===== src/rtl/pe_data_fifo.sv =====
// pe_data_fifo: first-word fall-through FIFO between a producer and a PE operand register.
// The head word sits on out_data with no read latency. It reads as zero while the FIFO is empty.
// in_ready and out_valid decode only from the registered pointers.
// Optional feature macro: PE_FIFO_COUNT_EN adds the occupancy port 'count'.
module pe_data_fifo #(
    parameter int WIDTH = 16,
    parameter int DEPTH = 4
) (
    input  logic             clk,
    input  logic             rst_n,
    input  logic             in_valid,
    input  logic [WIDTH-1:0] in_data,
    output logic             in_ready,
    output logic             out_valid,
    output logic [WIDTH-1:0] out_data,
    input  logic             out_ready
`ifdef PE_FIFO_COUNT_EN
    ,
    output logic [$clog2(DEPTH):0] count
`endif
);

    localparam int AW = $clog2(DEPTH);

    // Pointers carry one extra wrap bit so that full and empty can be told apart.
    logic [AW:0]      wr_ptr;
    logic [AW:0]      rd_ptr;
    logic [WIDTH-1:0] mem [DEPTH];

    logic full;
    logic empty;
    logic push;
    logic pop;

    // Status decode from the registered pointers only (no path from in_valid/out_ready).
    always_comb begin
        empty = (wr_ptr == rd_ptr);
        full  = (wr_ptr[AW] != rd_ptr[AW]) && (wr_ptr[AW-1:0] == rd_ptr[AW-1:0]);
    end

    // Handshake qualification and output drive; the head word reads as zero while empty.
    always_comb begin
        in_ready  = !full;
        out_valid = !empty;
        push      = in_valid && !full;
        pop       = out_ready && !empty;
        out_data  = '0;
        if (!empty) begin
            out_data = mem[rd_ptr[AW-1:0]];
        end
    end

    // Pointer registers.
    // Reset clears them at once, so all held words are discarded.
    always_ff @(posedge clk or negedge rst_n) begin
        if (!rst_n) begin
            wr_ptr <= '0;
            rd_ptr <= '0;
        end else begin
            if (push) begin
                wr_ptr <= wr_ptr + {{AW{1'b0}}, 1'b1};
            end
            if (pop) begin
                rd_ptr <= rd_ptr + {{AW{1'b0}}, 1'b1};
            end
        end
    end

    // Storage write.
    // The array is deliberately not reset, because an entry is only read after it has been written.
    always_ff @(posedge clk) begin
        if (push) begin
            mem[wr_ptr[AW-1:0]] <= in_data;
        end
    end

`ifdef PE_FIFO_COUNT_EN
    // Occupancy is the modular pointer difference including the wrap bit.
    always_comb begin
        count = wr_ptr - rd_ptr;
    end
`endif

endmodule


===== config.mk =====
export PLATFORM = ihp-sg13g2
export DESIGN_NAME = pe_data_fifo
export DESIGN_NICKNAME = d
export VERILOG_FILES = /design/src/rtl/pe_data_fifo.sv
export SDC_FILE = /design/constraint.sdc
export NUM_CORES = 1
export LEC_CHECK = 0
export BUFFER_PORTS_ARGS = -buffer_cell sg13g2_buf_2
export CAP_MARGIN = 20
export CORE_MARGIN = 17
export CORE_UTILIZATION = 45
export DETAILED_ROUTE_END_ITERATION = 10
export GPL_TIMING_DRIVEN = 0
export PLACE_DENSITY = 0.74
export RECOVER_POWER = 100
export SYNTH_ARGS = -nofsm -noshare
export SYNTH_HDL_FRONTEND = slang
export SYNTH_SLANG_ARGS = --single-unit

===== constraint.sdc =====
create_clock -name clk -period 1.2 [get_ports clk]
set_input_delay 0.06 -clock clk [delete_from_list [all_inputs] [get_ports clk]]
set_output_delay 0.06 -clock clk [all_outputs]
set_load 0.05 [all_outputs]

==> results of run 1 <==
## cells in the mapped netlist
library cell / count / area (um^2)
dfrbpq_1: 70 / 3430
mux2_1: 58 / 1050
and2_1: 17 / 154
mux4_1: 16 / 610
buf_2: 8 / 72.6
xnor2_1: 7 / 102
mux2_2: 6 / 120
nand3_1: 4 / 36.3
buf_1: 3 / 21.8
inv_1: 3 / 16.3
nand2_1: 2 / 14.5
xor2_1: 2 / 29.0
a21oi_1: 1 / 9.07
and3_1: 1 / 12.7
buf_4: 1 / 14.5
buf_8: 1 / 23.6
nand2b_1: 1 / 9.07
nand4_1: 1 / 10.9
nor2_2: 1 / 10.9
nor3_1: 1 / 9.07
nor3_2: 1 / 16.3
nor4_2: 1 / 21.8
o21ai_1: 1 / 9.07
or4_1: 1 / 14.5
tiehi: 1 / 7.26
## per-layer routing
layer | wire length (um) | GRT usage | vias to the layer above
Metal5 | 0 | 0 | -
Metal4 | 84 | 0.000421 | 0
Metal3 | 4310 | 0.103 | 24
Metal2 | 5910 | 0.177 | 975
Metal1 | - | - | 1128
## state kept, by name, indices dropped and copies added (netlist names)
name and flops:
rd_ptr 3, wr_ptr 3, mem 64
## cell families after synthesis
| group | share of synthesized area |
|---|---|
| muxes | 0.306 |
| DFF | 0.589 |
| and+or+nand+nor | 0.0533 |
| buffers and inverters | 0.0255 |
| xor gates and xnor gates | 0.0224 |
| AOI/OAI and AO/OA | 0.00311 |
| other | 0.00125 |
## repair_timing
| action | 4_1_cts | 5_1_grt |
|---|---|---|
| setup buffers | 23 | 11 |
| endpoints found under the setup margin | 65 | 66 |
| hold buffers | 19 | 0 |
| cloned | 0 | 0 |
| endpoints found under the hold margin | 74 | 0 |
| resized for setup | 77 | 29 |
| pin swaps | 4 | 6 |
## placed cells by master (no fill, tap or decap), types with 13 or more instances in the layout
cell type | Yosys | layout
and2_1 | 17 | 15
buf_1 | 3 | 15
buf_2 | 8 | 28
buf_4 | 1 | 16
buf_8 | 1 | 38
dfrbpq_1 | 70 | 66
dlygate4sd3_1 | 0 | 19
inv_1 | 3 | 13
mux2_1 | 58 | 58
mux4_1 | 16 | 16
tiehi | 1 | 64
## worst min-delay path: stages
cell and delay (ns):
dlygate4sd3_1 0.34, buf_2 0.09, mux2_1 0.09
## worst max-delay path by stage
stage                     startpoint  cells after the start  slack, ns                     to
2_1_floorplan  rd_ptr[1]$_DFFE_PN0P_                      5      0.002  wr_ptr[0]$_DFFE_PN0P_
3_3_place_gp   rd_ptr[2]$_DFFE_PN0P_                      5      -0.23    mem[2][8]$_DFFE_PP_
3_5_place_dp   rd_ptr[0]$_DFFE_PN0P_                      8      -0.69            out_data[9]
4_1_cts        rd_ptr[1]$_DFFE_PN0P_                     10      -0.26           out_data[14]
5_1_grt        rd_ptr[1]$_DFFE_PN0P_                      8      -0.34           out_data[15]
6_report       rd_ptr[1]$_DFFE_PN0P_                      8      -0.22           out_data[15]
## final cells by class
class | count | area [um^2]
inverter | 3 | 16.3
clock inverter | 10 | 54.4
buffer | 10 | 245
multi-input combinational | 122 | 2250
clock buffer | 17 | 392
timing repair buffer | 96 | 1480
tie | 64 | 464
fill | 504 | 4080
sequential | 70 | 3440
## metrics by stage
step	area, um^2	util	hold WS [ns]	TNS [ns]
6_report	8340	0.672	0.305	-5.97
3_5_place_dp	6700	0.540	0.270	-22.54
4_1_cts	8140	0.656	0.290	-4.43
5_1_grt	8340	0.672	0.278	-11.18
2_1_floorplan	6290	-	0.157	0
3_3_place_gp	6620	0.533	0.260	-7.45
==> impl_metrics.py, run 1 <==
metrics = {
    "run_status": {
        "status": "finished with violations",
        "violations": "fanout limit, setup timing",
    },
    "final_layout": {
        "area_growth_pct": 43.2,
        "layout-drive-gt1-share": 0.268,
        "fin_nets": 404,
        "diodes": 0,
        "instances_no_fill": 392,
    },
    "setup_path": {
        "cp.required_ns": 1.14,
        "critPathMostFrequentCell": "buf_4",
        "path_buf_inv": 5,
        "reg2reg_setup_slack_ns": -0.12,
        "r2r_end": "mem[2][14]$_DFFE_PP_",
        "slowest_delay_ns": 0.19,
        "cp-start-kind": "flip-flop",
        "arrival_ns": 1.36,
        "timing.rr.start": "wr_ptr[2]$_DFFE_PN0P_",
        "path_cells": "buf_8, buf_16, xnor2_1, nand3_1, buf_4, buf_2, and2_1, buf_4",
        "end_kind": "primary output",
        "crit_slowest_cell": "dfrbpq_2",
        "critical_path.top_delay_family": "buffers and inverters",
        "worstPathMaxFanout": 7,
        "path_class": "flip-flop to primary output",
        "reg2reg_depth": 9,
    },
    "synth": {
        "ys_ff_latch": 70,
        "yosysSeqAreaShare": 0.589,
        "syn_inst": 209,
        "synth_area_um2": 5830,
        "synth_cell_types": 25,
        "avgSynthCellArea_um2": 27.9,
        "synth_warnings": 1,
    },
    "sta": {
        "drv_fanout": 1,
        "worstMarginPinSlew_ns": 0.199,
        "setup_viol": 66,
        "finalCriticalPeriod_ns": 1.42,
        "slew_viol_final": 0,
        "finalClockSkew_ns": 0.00284,
        "fmax_mhz": 702,
        "fin_crit_sh": 1.19,
        "hold_violations": 0,
        "slew_headroom": 0.921,
        "fin_ws_ns": -0.225,
        "rsz0062_at_grt": "true",
    },
    "clock_network": {
        "cts_buffers": 17,
        "path_clk_slew_ns": 0.03,
        "clock-sinks": 70,
        "cts_max_level": 4,
        "cts_tree": "built",
        "clk_path_buf_depth": 2,
        "root_buffer": "buf_4",
        "clkLatencyLatePin_ns": 0.34,
    },
    "route": {
        "antenna_left": 0,
        "first_pass_iters": 4,
        "routedWlPerCell_um": 26.3,
        "routed_via_density": 5.43,
        "drc": 0,
        "drt-initial-drc-count": 122,
        "vias": 2127,
        "wl_um": 10300,
    },
    "hold_path": {
        "min_path_type": "primary input to flip-flop",
        "min_to": "mem[2][6]$_DFFE_PP_",
        "whs_path_depth": 3,
        "hp-start": "in_data[6]",
    },
    "place": {
        "port_buffers": 37,
        "dp.cells": 320,
        "dp_slack_ns": -0.686,
        "hpwl_um": 6800,
        "gp_congestion": 0.464,
    },
    "grt": {
        "grt_pass1_wl_um": 15800,
        "grt-ovfl-total": 0,
        "track_usage": 0.0678,
        "grt_pass1_vias": 2320,
        "grt_start_max_net_pins": 17,
        "antenna_found_initial": 0,
    },
    "floorplanning": {
        "coreArea_um2": 12400,
        "ios": 38,
        "start_util": 0.469,
        "rows": 29,
        "fp.dieH_um": 148,
        "fp.dieW_um": 148,
        "die_area_um2": 21800,
        "nWellTaps": 0,
    },
    "flow_run": {
        "cap_violations": 0,
    },
}
Power of run 1 is not shown: default switching activity piles up to over one toggle a cycle in this logic, so the estimate is an artifact.
==> inputs of run 2 (changes only) <==
--- a/config.mk
+++ b/config.mk
@@ -13,6 +13,7 @@
 export GPL_TIMING_DRIVEN = 0
 export PLACE_DENSITY = 0.74
 export RECOVER_POWER = 100
+export REMOVE_ABC_BUFFERS = 1
 export SYNTH_ARGS = -nofsm -noshare
 export SYNTH_HDL_FRONTEND = slang
 export SYNTH_SLANG_ARGS = --single-unit
==> run 2 against run 1 <==
The run still ends with fanout limit, setup timing unresolved. Clock-buffer cell count stayed put. Global-route usage decreased by 0.18 points. Non-clock buffer count down 16. Critical path type unchanged.
==> impl_metrics.py, run 2 (same netlist as run 1, synthesis figures left out) <==
metrics = {
    "sta": {
        "worstMarginPinSlew_ns": 0.191,
        "drv_fanout": 1,
        "fin_ws_ns": -0.134,
        "rsz0062_at_grt": "true",
        "slew_headroom": 0.924,
        "slew_viol_final": 0,
        "hold_violations": 0,
        "setup_viol": 26,
        "finalClockSkew_ns": 0.00621,
        "fin_crit_sh": 1.11,
        "finalCriticalPeriod_ns": 1.33,
        "fmax_mhz": 750,
        "hold_ws_ns": 0.308,
    },
    "route": {
        "routedWlPerCell_um": 26.0,
        "first_pass_iters": 4,
        "vias": 1986,
        "antenna_left": 0,
        "drt-initial-drc-count": 73,
        "wl_um": 9760,
        "routed_via_density": 5.28,
        "drc": 0,
    },
    "setup_path": {
        "crit_slowest_cell": "dfrbpq_2",
        "arrival_ns": 1.27,
        "path_cells": "buf_8, buf_16, xnor2_1, nand3_1, buf_4, buf_8, and2_2, buf_8",
        "cp-start-kind": "flip-flop",
        "critPathMostFrequentCell": "buf_8",
        "worstPathMaxFanout": 8,
        "cp.required_ns": 1.14,
        "path_class": "flip-flop to primary output",
        "slowest_delay_ns": 0.19,
        "end_kind": "primary output",
    },
    "floorplanning": {
        "fp.dieW_um": 148,
        "fp.dieH_um": 148,
        "die_area_um2": 21800,
        "rows": 29,
        "start_util": 0.469,
        "nWellTaps": 0,
        "ios": 38,
        "coreArea_um2": 12400,
    },
    "run_status": {
        "violations": "fanout limit, setup timing",
        "status": "finished with violations",
    },
    "grt": {
        "track_usage": 0.0661,
        "grt_start_max_net_pins": 17,
        "grt_pass1_vias": 2284,
        "antenna_found_initial": 0,
        "grt_pass1_wl_um": 15600,
        "grt-ovfl-total": 0,
    },
    "clock_network": {
        "clock-sinks": 70,
        "cts_buffers": 17,
        "path_clk_slew_ns": 0.03,
        "clk_path_buf_depth": 2,
        "cts_max_level": 4,
        "root_buffer": "buf_4",
        "cts_tree": "built",
        "clkLatencyLatePin_ns": 0.33,
    },
    "final_layout": {
        "diodes": 0,
        "final_common_cell": "dfrbpq_1",
        "instances_no_fill": 376,
        "final_cell_mix": "dfrbpq_1 (68), tiehi (64), mux2_1 (58)",
        "layout-drive-gt1-share": 0.250,
        "fin_nets": 388,
        "fin_util": 0.637,
        "largest_reg_flops": 64,
        "area_growth_pct": 35.8,
    },
    "place": {
        "dp.cells": 316,
        "gp_congestion": 0.489,
        "port_buffers": 37,
        "dp_slack_ns": -0.797,
        "hpwl_um": 6760,
    },
    "flow_run": {
        "cap_violations": 0,
    },
    "hold_path": {
        "min_path_type": "primary input to flip-flop",
    },
}
[run 2: cell types whose count changed in the layout (fill, tap and decap cells not counted), sizes merged]
cell,change
buf,-16
[run 2: worst paths after layout]
kind,start,endpoint,slack (ns),depth (start not counted)
min,in_data[8],mem[3][8]$_DFFE_PP_,0.31,3
min in group asynchronous,rst_n,rd_ptr[1]$_DFFE_PN0P_,0.41,2
max reg2reg,rd_ptr[0]$_DFFE_PN0P_,mem[2][0]$_DFFE_PP_,-0.01,8
max in group asynchronous,rst_n,wr_ptr[2]$_DFFE_PN0P_,0.77,2
max,rd_ptr[0]$_DFFE_PN0P_,out_data[1],-0.13,8
min reg2reg,rd_ptr[2]$_DFFE_PN0P_,rd_ptr[2]$_DFFE_PN0P_,0.31,1
[run 2: final cells by class]
cell class                      instances  area (um^2)
Timing Repair Buffer                   90         1300
Sequential cell                        70         3430
Inverter                                3         16.3
Tie cell                               64          464
Clock buffer                           17          392
Fill cell                             561         4510
Clock inverter                         10         54.4
Multi-Input combinational cell        122         2260
[run 2: critical path, delay by kind of cell (launching register included)]
kind | cells | cell delay [ns]
buffers and inverters | 5 | 0.45
AND/OR/NAND/NOR | 2 | 0.20
flip-flops | 1 | 0.19
XOR/XNOR | 1 | 0.10
[run 2: metrics by stage]
stage / area, um^2 / setup TNS [ns]
floorplan: 6150 / -40.22
global placement: 6490 / -75.23
detailed placement: 6630 / -58.89
CTS: 7810 / -2.66
global route: 7910 / -6.57
finish: 7910 / -2.16
[run 2: per-layer routing]
| metal | vias up | wire, um | GRT usage |
|---|---|---|---|
| Metal5 | - | 0 | 0 |
| Metal4 | 0 | 56 | 0 |
| Metal3 | 12 | 4180 | 0.104 |
| Metal2 | 881 | 5530 | 0.167 |
| Metal1 | 1093 | - | - |
[run 2: timing repair]
| item | CTS | global route |
|---|---|---|
| pin swaps | 3 | 3 |
| resized for setup | 67 | 11 |
| endpoints found under the hold margin | 74 | 0 |
| setup buffers | 14 | 5 |
| hold buffers | 19 | 0 |
| endpoints found under the setup margin | 88 | 76 |
Power of run 2 is left out for the same reason.
==> inputs of run 3 (changes only) <==
--- a/config.mk
+++ b/config.mk
@@ -17,3 +17,4 @@
 export SYNTH_ARGS = -nofsm -noshare
 export SYNTH_HDL_FRONTEND = slang
 export SYNTH_SLANG_ARGS = --single-unit
+export TNS_END_PERCENT = 10
==> run 3 against run 2 <==
The run still ends with fanout limit, setup timing unresolved. Via count decreased by 0.81%. Worst hold slack is essentially flat. Die area did not move. Flip-flop and latch count did not move. Non-clock buffer count shrank 3. Clock-buffer cell count unchanged. Core utilization fell by 0.35 points. Fmax decreased by 0.82%. First-iteration DRC count down 15%. Design area decreased by 0.55%. Setup slack worse by 0.011 ns. Sequential share of layout area is 0.24 points higher. Highest routed layer unchanged.
==> impl_metrics.py, run 3 (same netlist as run 1, synthesis figures left out) <==
metrics = {
    "grt": {
        "track_usage": 0.0657,
        "grt_start_max_net_pins": 17,
        "antenna_found_initial": 0,
        "grt_pass1_vias": 2284,
        "grt_pass1_wl_um": 15500,
        "grt-ovfl-total": 0,
    },
    "setup_path": {
        "path_cells": "buf_1, buf_2, buf_8, mux4_1, and2_2, buf_8",
        "crit_slowest_cell": "mux4_1",
        "startpoint": "rd_ptr[0]$_DFFE_PN0P_",
        "worstPathMaxFanout": 8,
        "timing.rr.start": "rd_ptr[0]$_DFFE_PN0P_",
        "arrival_ns": 1.28,
        "path_class": "flip-flop to primary output",
        "cp-start-kind": "flip-flop",
        "end_kind": "primary output",
        "reg2reg_setup_slack_ns": -0.06,
        "slowest_delay_ns": 0.22,
        "critPathMostFrequentCell": "buf_8",
        "reg2reg_depth": 8,
        "cp.required_ns": 1.14,
        "r2r_end": "mem[3][9]$_DFFE_PP_",
    },
    "sta": {
        "slew_headroom": 0.923,
        "drv_fanout": 1,
        "worstMarginPinSlew_ns": 0.194,
        "rsz0062_at_grt": "true",
        "fmax_mhz": 744,
        "slew_viol_final": 0,
        "hold_ws_ns": 0.308,
        "setup_viol": 51,
        "hold_violations": 0,
        "fin_crit_sh": 1.12,
        "finalClockSkew_ns": 0.00674,
        "finalCriticalPeriod_ns": 1.34,
        "fin_ws_ns": -0.145,
    },
    "final_layout": {
        "nFillCells": 568,
        "diodes": 0,
        "final_cell_mix": "dfrbpq_1 (68), tiehi (64), mux2_1 (58)",
        "fin_nets": 385,
        "final_area_um2": 7870,
        "final_common_cell": "dfrbpq_1",
        "largest_reg_flops": 64,
        "area_growth_pct": 35.0,
        "layout-drive-gt1-share": 0.249,
    },
    "route": {
        "drt-initial-drc-count": 62,
        "vias": 1970,
        "routedWlPerCell_um": 26.1,
        "first_pass_iters": 4,
        "antenna_left": 0,
        "drc": 0,
        "wl_um": 9720,
        "routed_via_density": 5.28,
    },
    "clock_network": {
        "cts_buffers": 17,
        "root_buffer": "buf_4",
        "cts_max_level": 4,
        "clk_path_buf_depth": 2,
        "clkLatencyLatePin_ns": 0.33,
        "cts_tree": "built",
        "path_clk_slew_ns": 0.03,
        "clock-sinks": 70,
    },
    "run_status": {
        "status": "finished with violations",
        "violations": "fanout limit, setup timing",
    },
    "hold_path": {
        "whs_path_depth": 4,
        "min_path_type": "primary input to flip-flop",
        "hp-start": "in_valid",
        "min_to": "wr_ptr[0]$_DFFE_PN0P_",
    },
    "floorplanning": {
        "fp.dieW_um": 148,
        "rows": 29,
        "nWellTaps": 0,
        "die_area_um2": 21800,
        "fp.dieH_um": 148,
        "ios": 38,
        "coreArea_um2": 12400,
        "start_util": 0.469,
    },
    "place": {
        "port_buffers": 37,
        "hpwl_um": 6760,
        "place_area_um2": 6630,
        "gp_congestion": 0.489,
    },
    "flow_run": {
        "cap_violations": 0,
    },
}
## run 3: per-stage QoR
stage	setup TNS [ns]	setup slack (ns)	utilization	cells
after floorplan	-40.22	-0.853	-	259
after global placement	-75.23	-1.26	0.522	296
after detailed placement	-58.89	-0.797	0.534	316
after CTS	-2.75	-0.167	0.626	372
after global routing	-9.06	-0.239	0.634	373
final	-3.59	-0.145	0.634	373
## run 3: final cells by class
| type | instances | area [um^2] | share of cell area |
|---|---|---|---|
| Sequential cell | 70 | 3430 | 0.436 |
| Tie cell | 64 | 464 | 0.0590 |
| Timing Repair Buffer | 87 | 1250 | 0.159 |
| Multi-Input combinational cell | 122 | 2260 | 0.287 |
| Inverter | 3 | 16.3 | 0.00208 |
| Clock buffer | 17 | 392 | 0.0498 |
| Clock inverter | 10 | 54.4 | 0.00692 |
## run 3: critical path, delay by kind of cell, from the launching register on
family        cells  cell delay [ns]
buf+inv           4             0.43
flops             1             0.20
mux               1             0.22
simple gates      1             0.10
## run 3: what timing repair did
item | in CTS | in global routing
pin swaps | 2 | 1
setup buffers | 12 | 2
endpoints found under the hold margin | 74 | 0
hold buffers | 19 | 0
gates resized for setup | 63 | 16
endpoints found under the setup margin | 88 | 81
## run 3: how the worst max path moves through the flow
stage                            end  depth (start not counted)
3_5_place_dp             out_data[1]                          9
2_1_floorplan  rd_ptr[2]$_DFFE_PN0P_                          4
4_1_cts                  out_data[1]                          8
5_1_grt                 out_data[11]                          8
3_3_place_gp     mem[2][3]$_DFFE_PP_                          3
6_report                 out_data[1]                          6
## run 3: metal layers
metal	track usage	up-vias	wire [um]
Metal5	0	-	0
Metal4	0	0	36
Metal3	0.105	7	4190
Metal2	0.165	875	5490
Metal1	-	1088	-
Power of run 3 is left out for the same reason.
